$ cat config.mk
export PLATFORM = asap7
export DESIGN_NAME = program_counter
export DESIGN_NICKNAME = d
export VERILOG_FILES = /design/src/rtl/program_counter.sv
export SDC_FILE = /design/constraint.sdc
export NUM_CORES = 1
export LEC_CHECK = 0
export BUFFER_PORTS_ARGS = -buffer_cell BUFx2_ASAP7_75t_R
export CAP_MARGIN = 30
export CELL_PAD_IN_SITES_DETAIL_PLACEMENT = 1
export CELL_PAD_IN_SITES_GLOBAL_PLACEMENT = 1
export CORE_ASPECT_RATIO = 1.25
export CORE_MARGIN = 1
export CORE_UTILIZATION = 45
export CORNER = BC
export DETAILED_ROUTE_END_ITERATION = 12
export GPL_TIMING_DRIVEN = 1
export MAX_ROUTING_LAYER = M5
export PLACE_DENSITY_LB_ADDON = 0.2
export SETUP_SLACK_MARGIN = 2.0
export SYNTH_ARGS = -nofsm -noshare
export SYNTH_HDL_FRONTEND = slang
export SYNTH_SLANG_ARGS = --single-unit
$ cat constraint.sdc
# times in ps, capacitances in fF
create_clock -name clk -period 480 [get_ports clk]
set_input_delay 72 -clock clk [delete_from_list [all_inputs] [get_ports clk]]
set_output_delay 72 -clock clk [all_outputs]
set_load 1 [all_outputs]
$ cat src/rtl/program_counter.sv
// rtl/program_counter.sv - uPOWER fetch-stage program counter with next-PC logic (optional PC_ALIGN_CHECK_EN)
module program_counter #(
  parameter logic [63:0] RESET_PC    = 64'h0000_0000_0004_0000,
  parameter logic [63:0] INSTR_BYTES = 64'd4
) (
  input  logic        clk,
  input  logic        rst,
  input  logic        BranchEqual,
  input  logic        BranchNotEqual,
  input  logic        zero_flag,
  input  logic [63:0] immediate,
  output logic [63:0] PC,
  output logic [63:0] new_PC,
  output logic        branch_taken
`ifdef PC_ALIGN_CHECK_EN
  ,
  output logic        misaligned
`endif
);

  logic [63:0] pc_q;
  logic [63:0] pc_d;
  logic [63:0] seq_pc;
  logic [63:0] target_pc;
  logic        taken;

  // Branch decision and successor addresses; all arithmetic wraps modulo 2^64.
  always_comb begin
    taken     = (BranchEqual & zero_flag) | (BranchNotEqual & ~zero_flag);
    seq_pc    = pc_q + INSTR_BYTES;
    target_pc = pc_q + immediate;
`ifdef PC_ALIGN_CHECK_EN
    // A misaligned target is still taken, but snapped down to a word boundary.
    pc_d = taken ? {target_pc[63:2], 2'b00} : seq_pc;
`else
    pc_d = taken ? target_pc : seq_pc;
`endif
  end

  // PC register: reset wins over any pending branch.
  always_ff @(posedge clk) begin
    if (rst) begin
      pc_q <= RESET_PC;
    end else begin
      pc_q <= pc_d;
    end
  end

  assign PC           = pc_q;
  assign new_PC       = pc_d;
  assign branch_taken = taken;

`ifdef PC_ALIGN_CHECK_EN
  // Flags a taken branch whose raw target is not word-aligned; quiet during reset.
  assign misaligned = ~rst & taken & (target_pc[1:0] != 2'b00);
`endif

endmodule

# Word level (Yosys, flattened, before mapping)
# Cells that the tools add are included.
dict set report op_classes {
  addsub 2
  multipliers 0
  div_mod_pow 0
  magnitude_cmp 0
  eq_ne 0
  shift 0
  n_mux 1
  bitwise_logic 4
  n_reduce_logical 0
}
# cell n
set op_table {}
lappend op_table {{adder 64 x 3 -> 64 bit, second input constant} 1}
lappend op_table {{adder 64 bit} 1}
lappend op_table {{2-to-1 mux 64 bit} 1}
lappend op_table {{bitwise AND 1 bit} 2}
lappend op_table {{NOT 1 bit} 1}
lappend op_table {{bitwise OR 1 bit} 1}
dict set report word_totals {
  register_bits 64
  latchBits 0
  ram_bits 0
  rom_bits 0
  input_bits 69
  output_inout_bits 129
  n_memories 0
}

# Depth between registers and ports, before layout
# Gate-level depths: netlist (run 1).
dict set report depth {
  word_depth 4
  depth_mapped 13
  mapped_depth_nobuf 13
}

# Worst setup path after synthesis (run 1)
# No wires, ideal clock.
dict set report synth_path {
  path_type {reg2out}
  start {register pc_q[5] (netlist: PC[5])}
  end {output new_PC[43]}
  t_arrival_ps 334.4
  t_required_ps 408.0
  path_slack_ps 73.6
  stages_incl_launch_ff 13
  path_buffers 2
  cell_sequence {DFFHQNx1 -> BUFx6f -> OR5x1 -> OR5x1 -> OR2x2 -> OR5x1 -> BUFx6f -> OR2x6 -> OR4x1 -> AND2x4 -> OA211x2 -> AOI211x1 -> OA21x2}
}
dict set report synth_between {
  elab_chain_len 2
  elab_cells_between_ends 3
  cone_classes {add/sub (2); mux (1)}
}
# item line
set synth_rtl {}
lappend synth_rtl {{start: declaration} 21} ;# logic [63:0] pc_q;
lappend synth_rtl {{start signal: assignment} 45} ;# pc_q <= pc_d;
lappend synth_rtl {{adder 64 x 3 -> 64 bit or adder 64 bit (tied branches)} {30, 31}}
lappend synth_rtl {{2-to-1 mux 64 bit *} 36} ;# pc_d = taken ? target_pc : seq_pc;
lappend synth_rtl {{end: declaration} 13} ;# output logic [63:0] new_PC,
# Mark *: on every way between the ends. The rest lies on a longest branch, timed or not.

# Worst setup path in the final report (run 1)
dict set report layout_path {
  start {register pc_q[14] (netlist: PC[14])}
  end {output new_PC[60]}
}
# The elaborated chain is that of the path after synthesis.

==> results of run 1 <==
[power by group through the flow]
| stage | registers [mW] | logic, mW | clock network [mW] |
|---|---|---|---|
| finish | 0.299 | 0.930 | 0.180 |
| global placement | 0.308 | 0.908 | 0 |
| global route | 0.302 | 0.963 | 0.188 |
| detailed placement | 0.308 | 0.913 | 0 |
| floorplan | 0.284 | 0.734 | 0 |
| CTS | 0.300 | 0.922 | 0.182 |
[metal layers]
metal / part of all wire / vias up / wire [um] / track usage
M7: 0 / - / 0 / -
M6: 0 / 0 / 0 / -
M5: 0.032 / 0 / 155 / 0.0312
M4: 0.061 / 131 / 293 / 0.0264
M3: 0.57 / 640 / 2740 / 0.335
M2: 0.34 / 7638 / 1610 / 0.252
M1: - / 5221 / - / -
[timing repair]
item,CTS,global route
endpoints found under the setup margin,5,9
gates resized for setup,8,6
pin swaps,3,11
setup buffers,5,10
[cell type report]
| cell class | count | area [um^2] | area share |
|---|---|---|---|
| multi-input cells | 1121 | 124 | 0.721 |
| inverters | 111 | 4.87 | 0.0284 |
| well taps | 150 | 4.37 | 0.0255 |
| clock buffers | 14 | 1.85 | 0.0108 |
| clock inverters | 1 | 0.0729 | 0.000424 |
| flip-flops and latches | 64 | 18.8 | 0.110 |
| repair buffers | 236 | 17.9 | 0.104 |
[logic make-up after synthesis]
logic type | count (synthesis) | synth area share
fa+ha+maj | 14 | 0.0126
simple gates | 567 | 0.345
compound gates | 402 | 0.311
flops | 64 | 0.123
buf+inv | 172 | 0.0623
xor+xnor | 138 | 0.146
[cells in the final DEF, fill, tap and decap left out, types with 6 or more instances in the layout]
| cell type | n |
|---|---|
| OR2x2 | 50 |
| BUFx2 | 199 |
| AOI21x1 | 23 |
| OR3x1 | 60 |
| OA211x2 | 62 |
| AO221x1 | 24 |
| AO21x1 | 129 |
| NAND3x1 | 11 |
| AOI221x1 | 8 |
| MAJx2 | 13 |
| AND4x1 | 27 |
| OA31x2 | 9 |
| OR4x1 | 34 |
| NAND2x1 | 58 |
| XOR2x2 | 19 |
| OA21x2 | 59 |
| XNOR2x2 | 118 |
| INVx1 | 110 |
| AND2x2 | 197 |
| BUFx3 | 36 |
| OAI21x1 | 27 |
| DFFHQNx2 | 10 |
| AO22x1 | 19 |
| OR5x1 | 16 |
| DFFHQNx1 | 54 |
| BUFx4 | 9 |
| NOR2x1 | 35 |
| AOI211x1 | 10 |
| AO31x2 | 7 |
| AO211x2 | 6 |
| AND3x1 | 67 |
| AO32x1 | 11 |
[path summary, 6_finish.rpt]
kind / start / to / slack (ps)
max: PC[14] / new_PC[60] / 11
min: rst / PC[56] / 47
max reg2reg: PC[36] / PC[63] / 129
min reg2reg: PC[63] / PC[63] / 51
[stage by stage]
step,power (mW),hold WS [ps],cell area (um^2),worst slack [ps],utilization
after floorplan,1.02,50.5,152,73.6,-
after global placement,1.22,49.6,168,28.2,0.508
after detailed placement,1.22,50.1,168,25.2,0.508
after CTS,1.40,47.8,171,1.17,0.515
after global routing,1.45,47.3,172,2.72,0.518
final,1.41,46.8,172,10.6,0.518
[worst max-delay path, delay by kind of cell (launching register included)]
family | cells | cell delay (ps)
simple gates | 10 | 278
buf+inv | 1 | 13
flops | 1 | 53
==> summary.md, run 1 <==
| Metric | Value |
|---|---|
| RSZ-0062 raised after global routing | `no` |
| Synth warn | `1` |
| Sequential-to-total area share from yosys stat | `0.123` |
| H-tree Lvls | `3` |
| Relative slew slack | `0.531` |
| Max IR drop VDD | `~2.3 mV` |
| Logic pwr share | `0.660` |
| Total track usage | `0.176` |
| Max Buffers Root-to-Sink | `2` |
| DPL Wire Length | `a little over 4000 um` |
| Worst path most repeated cell | `OR3x1` |
| Placed insts | `between 1500 and 2000` |
| Nets@finish | `approximately 1600` |
| DRC Markers | `0` |
| P_int | `~840 uW` |
| Largest register FFs | `64` |
| Max Cap Viol | `0` |
| Die width | `roughly 18 um` |
| Synth Instances | `between 1000 and 1500` |
| Inserted Diodes | `0` |
| Worst-path clk slew | `~18 ps` |
| FF-to-FF path depth | `10` |
| Max Freq | `between 2000 and 2500 MHz` |
| Seq pwr share | `0.212` |
| Area grow syn2layout | `13.1%` |
| Die area | `between 400 and 500 um^2` |
| Library cells used by synthesis | `between 40 and 50` |
| CP max-delay cell | `DFFHQNx2` |
| Clock Latency Late Sink | `between 50 and 60 ps` |
| Type of origin of the critical path | `register` |
| DR vias | `13600` |
| Global-route wire length before repair | `between 7000 and 8000 um` |
| Cell Rows | `75` |
| Avg Cell Area, Syn | `0.112 um^2` |
| Vias/cell | `8.03` |
| Clock Sinks | `64` |
| Period utilization | `0.978` |
| Seq cells post-synth | `between 60 and 70` |
| Yosys top cell area share | `0.125` |
| CTS Root Cell | `BUFx4` |
| Clk_skew | `approximately 4.1 ps` |
| IO buf count | `197` |
| Setup TNS | `0 ps` |
| Final setup viols | `0` |
| GR Overflow Total | `0` |
| Number of global-route vias before repair | `between 10000 and 15000` |
| CTS tree | `done` |
| Die height | `22.5 um` |
| Yosys top cell by area | `XNOR2x2` |
| Most frequent cell after synthesis | `AND2x2` |
| Largest net degree at the start of global routing | `between 60 and 70` |
| CP endpoint kind | `primary output` |
| Post-CTS Hold Buffers | `0` |
| Fin. Hold Viols | `0` |
| Post-synth top flop | `DFFHQNx1` |
| Worst Max-Slew Pin Slew | `about 150 ps` |
| Drt total wl | `4800 um` |
| Clk pwr share | `0.128` |
| IO Count | `between 150 and 200` |
| DRT Pass-1 Iters | `4` |
| Sw frac | `0.404` |
| WL per Instance | `around 2.8 um` |
| Leak | `around 120 nW` |
| Slew Limit Fails | `0` |
| Fin cells | `between 1500 and 2000` |
| Power Density | `~8200 nW/um^2` |
| Cell Chain, Critical Path | `OR4x1 > OR5x1 > OR4x1 > OR3x1 > OR2x2 > OR3x1 > OR3x1 > NAND2x1 > AND3x1 > OR2x2 > BUFx2` |
| Critical path class | `reg2out` |
| Share of layout cells above drive strength 1 | `0.527` |
| Antenna Nets Post-Route | `0` |
| Total clock buffers created by CTS | `9` |
| Starting Density | `0.458` |
| Status | `completed` |
| Syn Std Cell Area | `about 150 um^2` |
| Ys async rst share | `0` |
| CP Max Fanout | `6` |
| Critical Path Max Stage Delay | `around 53 ps` |
| Tmin final | `469 ps` |
| Net Sw Power | `roughly 570 uW` |
| Filler cells | `between 2000 and 3000` |
| Hold crit path type | `in2reg` |
| Core ar. | `~330 um^2` |
| Syn_nets | `~1400` |
| Commonest cells post-synth | `AND2x2 (197), AO21x1 (129), XNOR2x2 (118)` |
| Hold path depth | `2` |
| GP Congestion | `about 0.74` |
| Number of DRC markers in iteration 0 | `approximately 270` |
| Synth area leaders | `XNOR2x2 (12%), DFFHQNx1 (12%), AND2x2 (11%), AO21x1 (7.4%), OA211x2 (4.8%)` |
| WP data required | `408 ps` |
| Worst Path Arrival | `around 400 ps` |
No activity file was read; power rests on OpenSTA's default activity.
==> run 2, diff against run 1 <==
--- a/config.mk
+++ b/config.mk
@@ -5,6 +5,7 @@
 export SDC_FILE = /design/constraint.sdc
 export NUM_CORES = 1
 export LEC_CHECK = 0
+export ABC_AREA = 1
 export BUFFER_PORTS_ARGS = -buffer_cell BUFx2_ASAP7_75t_R
 export CAP_MARGIN = 30
 export CELL_PAD_IN_SITES_DETAIL_PLACEMENT = 1
==> constraint.sdc (replaced) <==
# times in ps, capacitances in fF
create_clock -name clk -period 480 [get_ports clk]
set_input_delay 72 -clock clk [delete_from_list [all_inputs] [get_ports clk]]
set_output_delay 72 -clock clk [all_outputs]
set_load 10 [all_outputs]
==> run 2 against run 1 <==
Worst setup slack gained 49 ps. Via count rose by 3.4%. Global-route usage about the same. Critical path depth is the same. Non-clock buffer count decreased by 34. Die area grew 11%. Flip-flop and latch count did not move. Area after synthesis rose by 12%. Power increased by 30%. Clock power up 27%. Sequential share of layout area decreased by 1.1 points. Clock skew is 0.82 ps lower.
==> summary.md, run 2 <==
| Metric | Value |
|---|---|
| Max Buffers Root-to-Sink | `2` |
| Critical path class | `reg2out` |
| Area grow syn2layout | `11.2%` |
| Largest net degree at the start of global routing | `between 70 and 80` |
| Worst setup margin | `between 50 and 60 ps` |
| Logic pwr share | `0.711` |
| Total track usage | `0.176` |
| Most common cell after layout, fill and taps aside | `NAND2x1` |
| Clk_skew | `about 3.2 ps` |
| Sw frac | `0.572` |
| DPL Wire Length | `~4400 um` |
| Post-CTS Resized | `0` |
| Delay-heaviest family, CP | `simple AND/OR/NAND/NOR gates` |
| Number of global-route vias before repair | `~14000` |
| Hold crit path type | `reg2reg` |
| Placed insts | `a little under 2000` |
| Filler cells | `between 2000 and 3000` |
| Pre-CTS setup slack | `roughly 71 ps` |
| Commonest cells post-synth | `NAND2x1 (277), AOI21x1 (239), INVx1 (207)` |
| Seq cells post-synth | `64` |
| DRC Markers | `0` |
| Tmin final | `roughly 420 ps` |
| DR vias | `~14000` |
| Worst Path Arrival | `~350 ps` |
| CP Max Fanout | `6` |
| Syn_nets | `about 1700` |
| Vias/cell | `roughly 7.3` |
| Avg Cell Area, Syn | `roughly 0.11 um^2` |
| P_int | `around 800 uW` |
| Synth warn | `1` |
| Fin cells | `roughly 1900` |
| Cell Rows | `80` |
| Leak | `about 120 nW` |
| Seq pwr share | `0.165` |
| Drt total wl | `between 5000 and 6000 um` |
| Share of layout cells above drive strength 1 | `0.261` |
| Period utilization | `0.876` |
| Post-synth top flop | `DFFHQNx1` |
| Synth Instances | `1596` |
| Clk pwr share | `0.124` |
| Storage cell area | `approximately 19 um^2` |
| Area of the multi-input gates | `137 um^2` |
| Status | `completed` |
| Critical Path Max Stage Delay | `a little over 60 ps` |
| Max Cap Viol | `0` |
| Global-route wire length before repair | `between 7000 and 8000 um` |
| GR Overflow Total | `0` |
| Worst path bufs/invs | `3` |
| GP Congestion | `0.708` |
| Nets@finish | `1845` |
| Most frequent cell after synthesis | `NAND2x1` |
| Setup TNS | `0 ps` |
| Worst-path clk slew | `roughly 13 ps` |
| Ys async rst share | `0` |
| WL per Instance | `approximately 2.6 um` |
| Yosys top cell area share | `0.164` |
| Clock Sinks | `between 60 and 70` |
| RSZ-0062 raised after global routing | `no` |
| Starting Density | `0.453` |
| Number of DRC markers in iteration 0 | `around 150` |
| H-tree Lvls | `3` |
| DRT Pass-1 Iters | `4` |
| Die width | `~19 um` |
| Core ar. | `374 um^2` |
| Post-CTS setup buffer count | `0` |
| Post-CTS Hold Buffers | `0` |
| Net Sw Power | `about 1.0 mW` |
| Synth area leaders | `AOI21x1 (16%), NAND2x1 (14%), OAI21x1 (12%), DFFHQNx1 (11%), NOR2x1 (9.8%)` |
| Type of origin of the critical path | `register` |
| Largest register FFs | `between 60 and 70` |
| Most frequent cells in the layout | `NAND2x1 (277), AOI21x1 (239), INVx1 (206)` |
| Core Util, Final | `0.504` |
| Antenna Nets Post-Route | `0` |
| CTS tree | `done` |
| CP max-delay cell | `DFFHQNx1` |
| Clock Latency Late Sink | `between 40 and 50 ps` |
| Syn Std Cell Area | `approximately 170 um^2` |
| Cell Chain, Critical Path | `NOR2x2 > NAND2x2 > NOR2x2 > NAND2x2 > INVx1 > NAND2x1 > INVx1 > AO21x1 > AO21x1 > NAND2x1 > BUFx2` |
| Final setup viols | `0` |
| Relative slew slack | `0.344` |
| Library cells used by synthesis | `44` |
| Worst Max-Slew Pin Slew | `between 200 and 250 ps` |
| R2R setup slack | `195 ps` |
| Fin. Hold Viols | `0` |
| Power Density | `around 9700 nW/um^2` |
| Yosys top cell by area | `AOI21x1` |
| Die height | `roughly 24 um` |
| Fin Hold WS | `just over 60 ps` |
| WP data required | `between 400 and 500 ps` |
| CP endpoint kind | `primary output` |
| CTS Root Cell | `BUFx8` |
| Max IR drop VDD | `around 3.3 mV` |
| IO buf count | `between 150 and 200` |
| Inserted Diodes | `0` |
| Slew Limit Fails | `0` |
| Die area | `about 460 um^2` |
| IO Count | `198` |
| Total clock buffers created by CTS | `9` |
| Max Freq | `about 2400 MHz` |
| Sequential-to-total area share from yosys stat | `0.110` |
==> run 2: power by group through the flow <==
stage | combinational [mW] | sequential [mW] | clock, mW
floorplan | 1.11 | 0.295 | 0
global placement | 1.30 | 0.308 | 0
detailed placement | 1.30 | 0.309 | 0
CTS | 1.30 | 0.303 | 0.229
global route | 1.35 | 0.305 | 0.238
finish | 1.30 | 0.302 | 0.228
==> run 2: layer usage <==
metal  GRT usage  up-vias  wire [um]
M1             -     5499          -
M2         0.269     7848       1780
M3         0.316      622       2780
M4        0.0266      122        351
M5        0.0357        0        173
M6             -        0          0
M7             -        -          0
==> run 2: logic make-up (layout without fill, tap and decap cells) <==
group           Yosys count  count (layout)  share of synthesized area
flops                    64              64                      0.110
fa+ha+maj                 1               1                    0.00120
compound gates          491             491                      0.330
simple gates            678             678                      0.389
buf+inv                 270             453                     0.0824
xor+xnor                 92              92                     0.0877
==> run 2: cell type report <==
| type | count | share of cell area |
|---|---|---|
| inverter | 236 | 0.0571 |
| tap | 160 | 0.0247 |
| timing repair buffer | 202 | 0.0793 |
| clock inverter | 1 | 0.000386 |
| clock buffer | 14 | 0.0133 |
| multi-input combinational | 1262 | 0.726 |
| sequential | 64 | 0.0989 |
==> run 2: tightest hold or removal path: stages, from the launching register on <==
cell	delay [ps]
DFFHQNx1	44
NAND2x1	8
NAND3x1	11
AOI21x1	8
==> run 2: worst paths after layout <==
check,end,cells past startpoint,start
worst max-delay path,new_PC[49],11,PC[5]
worst min-delay path,PC[35],3,PC[35]
worst max register to register,PC[60],10,PC[2]
worst min register to register,PC[35],3,PC[35]
==> run 2: stage by stage <==
step           instance area (um^2)  power (mW)
2_1_floorplan                   170        1.40
6_report                        189        1.83
3_3_place_gp                    186        1.60
3_5_place_dp                    186        1.61
4_1_cts                         189        1.84
5_1_grt                         189        1.89
==> run 3, diff against run 2 <==
--- a/config.mk
+++ b/config.mk
@@ -14,6 +14,7 @@
 export CORE_MARGIN = 1
 export CORE_UTILIZATION = 45
 export CORNER = BC
+export CTS_BUF_LIST = BUFx16f_ASAP7_75t_R
 export DETAILED_ROUTE_END_ITERATION = 12
 export GPL_TIMING_DRIVEN = 1
 export MAX_ROUTING_LAYER = M5
==> run 3 against run 2 <==
Wire length about the same. Flip-flop and latch count is the same. Clock skew rose by 0.27 ps. Clock power grew 31%. Sequential share of layout area is essentially flat. Die area unchanged. Design area is 0.48% higher. Hold slack lost 0.14 ps. Final cell count stayed put. Clock-buffer cell count is 4 lower. Largest cell class unchanged.
==> summary.md, run 3 (same netlist as run 2, synthesis figures left out) <==
| Metric | Value |
|---|---|
| Status | `completed` |
| Global-route wire length before repair | `about 7600 um` |
| Drt total wl | `~5100 um` |
| Die height | `roughly 24 um` |
| Hold crit path type | `reg2reg` |
| H-tree Lvls | `3` |
| Cell Chain, Critical Path | `BUFx2 > INVx1 > NOR2x1 > FAx1 > NOR2x1 > AOI21x1 > OAI21x1 > AOI21x1 > OAI21x1 > AOI21x1 > AOI21x1 > NAND2x1 > NAND2x1 > BUFx2` |
| R2R setup slack | `approximately 200 ps` |
| CTS tree | `done` |
| Net Sw Power | `approximately 1.1 mW` |
| DRT Pass-1 Iters | `4` |
| Cell Rows | `80` |
| Worst path most repeated cell | `AOI21x1` |
| Wl on M2 | `roughly 1800 um` |
| Nets@finish | `about 1800` |
| Max Buffers Root-to-Sink | `2` |
| Final Cell Area | `190 um^2` |
| Area grow syn2layout | `11.7%` |
| Number of global-route vias before repair | `~14000` |
| Number of DRC markers in iteration 0 | `roughly 160` |
| Type of origin of the critical path | `primary input` |
| Max IR drop VDD | `between 3 and 4 mV` |
| WL per Instance | `2.63 um` |
| Max Cap Viol | `0` |
| GP Congestion | `approximately 0.71` |
| Worst Path Arrival | `342 ps` |
| Post-CTS setup buffer count | `0` |
| Worst Max-Slew Pin Slew | `between 200 and 250 ps` |
| R2R Path End | `PC[60]` |
| Min-delay src | `PC[35]` |
| DR WL M4 | `roughly 350 um` |
| IO buf count | `between 150 and 200` |
| P_int | `~840 uW` |
| Hold path endpoint | `PC[35]` |
| FF-to-FF path depth | `10` |
| Critical Path Max Stage Delay | `roughly 29 ps` |
| Worst-path clk slew | `between 9 and 10 ps` |
| Vias/cell | `7.29` |
| M3 WL post-DR | `roughly 2800 um` |
| Largest register FFs | `64` |
| Post-CTS Resized | `0` |
| Die area | `about 460 um^2` |
| Slew Limit Fails | `0` |
| Final setup viols | `0` |
| Clk_skew | `about 3.5 ps` |
| Logic pwr share | `0.684` |
| Starting Density | `0.453` |
| CTS Root Cell | `BUFx16f` |
| Sw frac | `0.559` |
| CP max-delay cell | `NOR2x1` |
| Seq pwr share | `0.159` |
| Clk pwr share | `0.157` |
| Total clock buffers created by CTS | `9` |
| Relative slew slack | `0.359` |
| Period utilization | `0.863` |
| Die width | `around 19 um` |
| Fin. Hold Viols | `0` |
| DRC Markers | `0` |
| Share of layout cells above drive strength 1 | `0.260` |
| Leak | `118 nW` |
| Critical path class | `in2out` |
| Most common cell after layout, fill and taps aside | `NAND2x1` |
| Fin Hold WS | `between 60 and 70 ps` |
| R2R Path Start | `PC[2]` |
| Tmin final | `414 ps` |
| Most frequent cells in the layout | `NAND2x1 (277), AOI21x1 (239), INVx1 (208)` |
| GR Overflow Total | `0` |
| Clock Latency Late Sink | `between 40 and 50 ps` |
| Hold path depth | `3` |
| Power Density | `approximately 10000 nW/um^2` |
| Core ar. | `374 um^2` |
| CP endpoint kind | `primary output` |
| IO Count | `198` |
| DPL Wire Length | `between 4000 and 5000 um` |
| Total track usage | `0.176` |
| Placed Area | `186 um^2` |
| Post-CTS Hold Buffers | `0` |
| RSZ-0062 raised after global routing | `no` |
| WP data required | `408 ps` |
| Clock Sinks | `64` |
| CP Max Fanout | `4` |
| Max Freq | `2420 MHz` |
| DR vias | `approximately 14000` |
| Setup TNS | `0 ps` |
| Antenna Nets Post-Route | `0` |
| Largest net degree at the start of global routing | `73` |
| Inserted Diodes | `0` |
## run 3: changes by cell type in the layout (fill, tap and decap cells not counted), sizes merged
| cell | delta |
|---|---|
| INV | +4 |
| BUF | -4 |
## run 3: layout make-up
type	count	area [um^2]
timing repair buffer	202	15.0
multi-input combinational	1262	137
sequential	64	18.7
clock inverter	5	0.277
inverter	236	10.8
tap	160	4.67
fill	2948	185
clock buffer	10	3.21
## run 3: worst max-delay path: cells and delay by family
| family | cells | cell delay, ps |
|---|---|---|
| AOI/OAI and AO/OA | 6 | 116 |
| adders and majority gates | 1 | 27 |
| buffers and inverters | 3 | 48 |
| and+or+nand+nor | 4 | 73 |
## run 3: power by group through the flow
stage / Clock, mW / Sequential [mW] / Combinational [mW]
floorplan: 0 / 0.295 / 1.11
global placement: 0 / 0.308 / 1.30
detailed placement: 0 / 0.309 / 1.30
CTS: 0.302 / 0.304 / 1.30
global route: 0.311 / 0.306 / 1.35
finish: 0.299 / 0.304 / 1.30
## run 3: worst max path at each step
stage	from	slack [ps]	to
2_1_floorplan	immediate[0]	113	new_PC[22]
3_3_place_gp	immediate[0]	76	new_PC[22]
3_5_place_dp	immediate[0]	71	new_PC[36]
4_1_cts	PC[5]	62	new_PC[49]
5_1_grt	PC[5]	53	new_PC[60]
6_report	immediate[0]	66	new_PC[36]
## run 3: metrics by stage
step	power (mW)	setup slack [ps]	std cells	util
6_report	1.90	66.0	1939	0.506
5_1_grt	1.96	52.8	1939	0.506
4_1_cts	1.91	62.0	1939	0.506
3_5_place_dp	1.61	70.6	1924	0.497
3_3_place_gp	1.60	75.5	1924	0.497
2_1_floorplan	1.40	113	1596	-
## run 3: per-layer routing
layer	global-route usage	part of all wire	vias up
M7	-	0	-
M6	-	0	0
M5	0.0359	0.033	0
M4	0.0270	0.068	120
M3	0.316	0.55	617
M2	0.270	0.35	7892
M1	-	-	5499
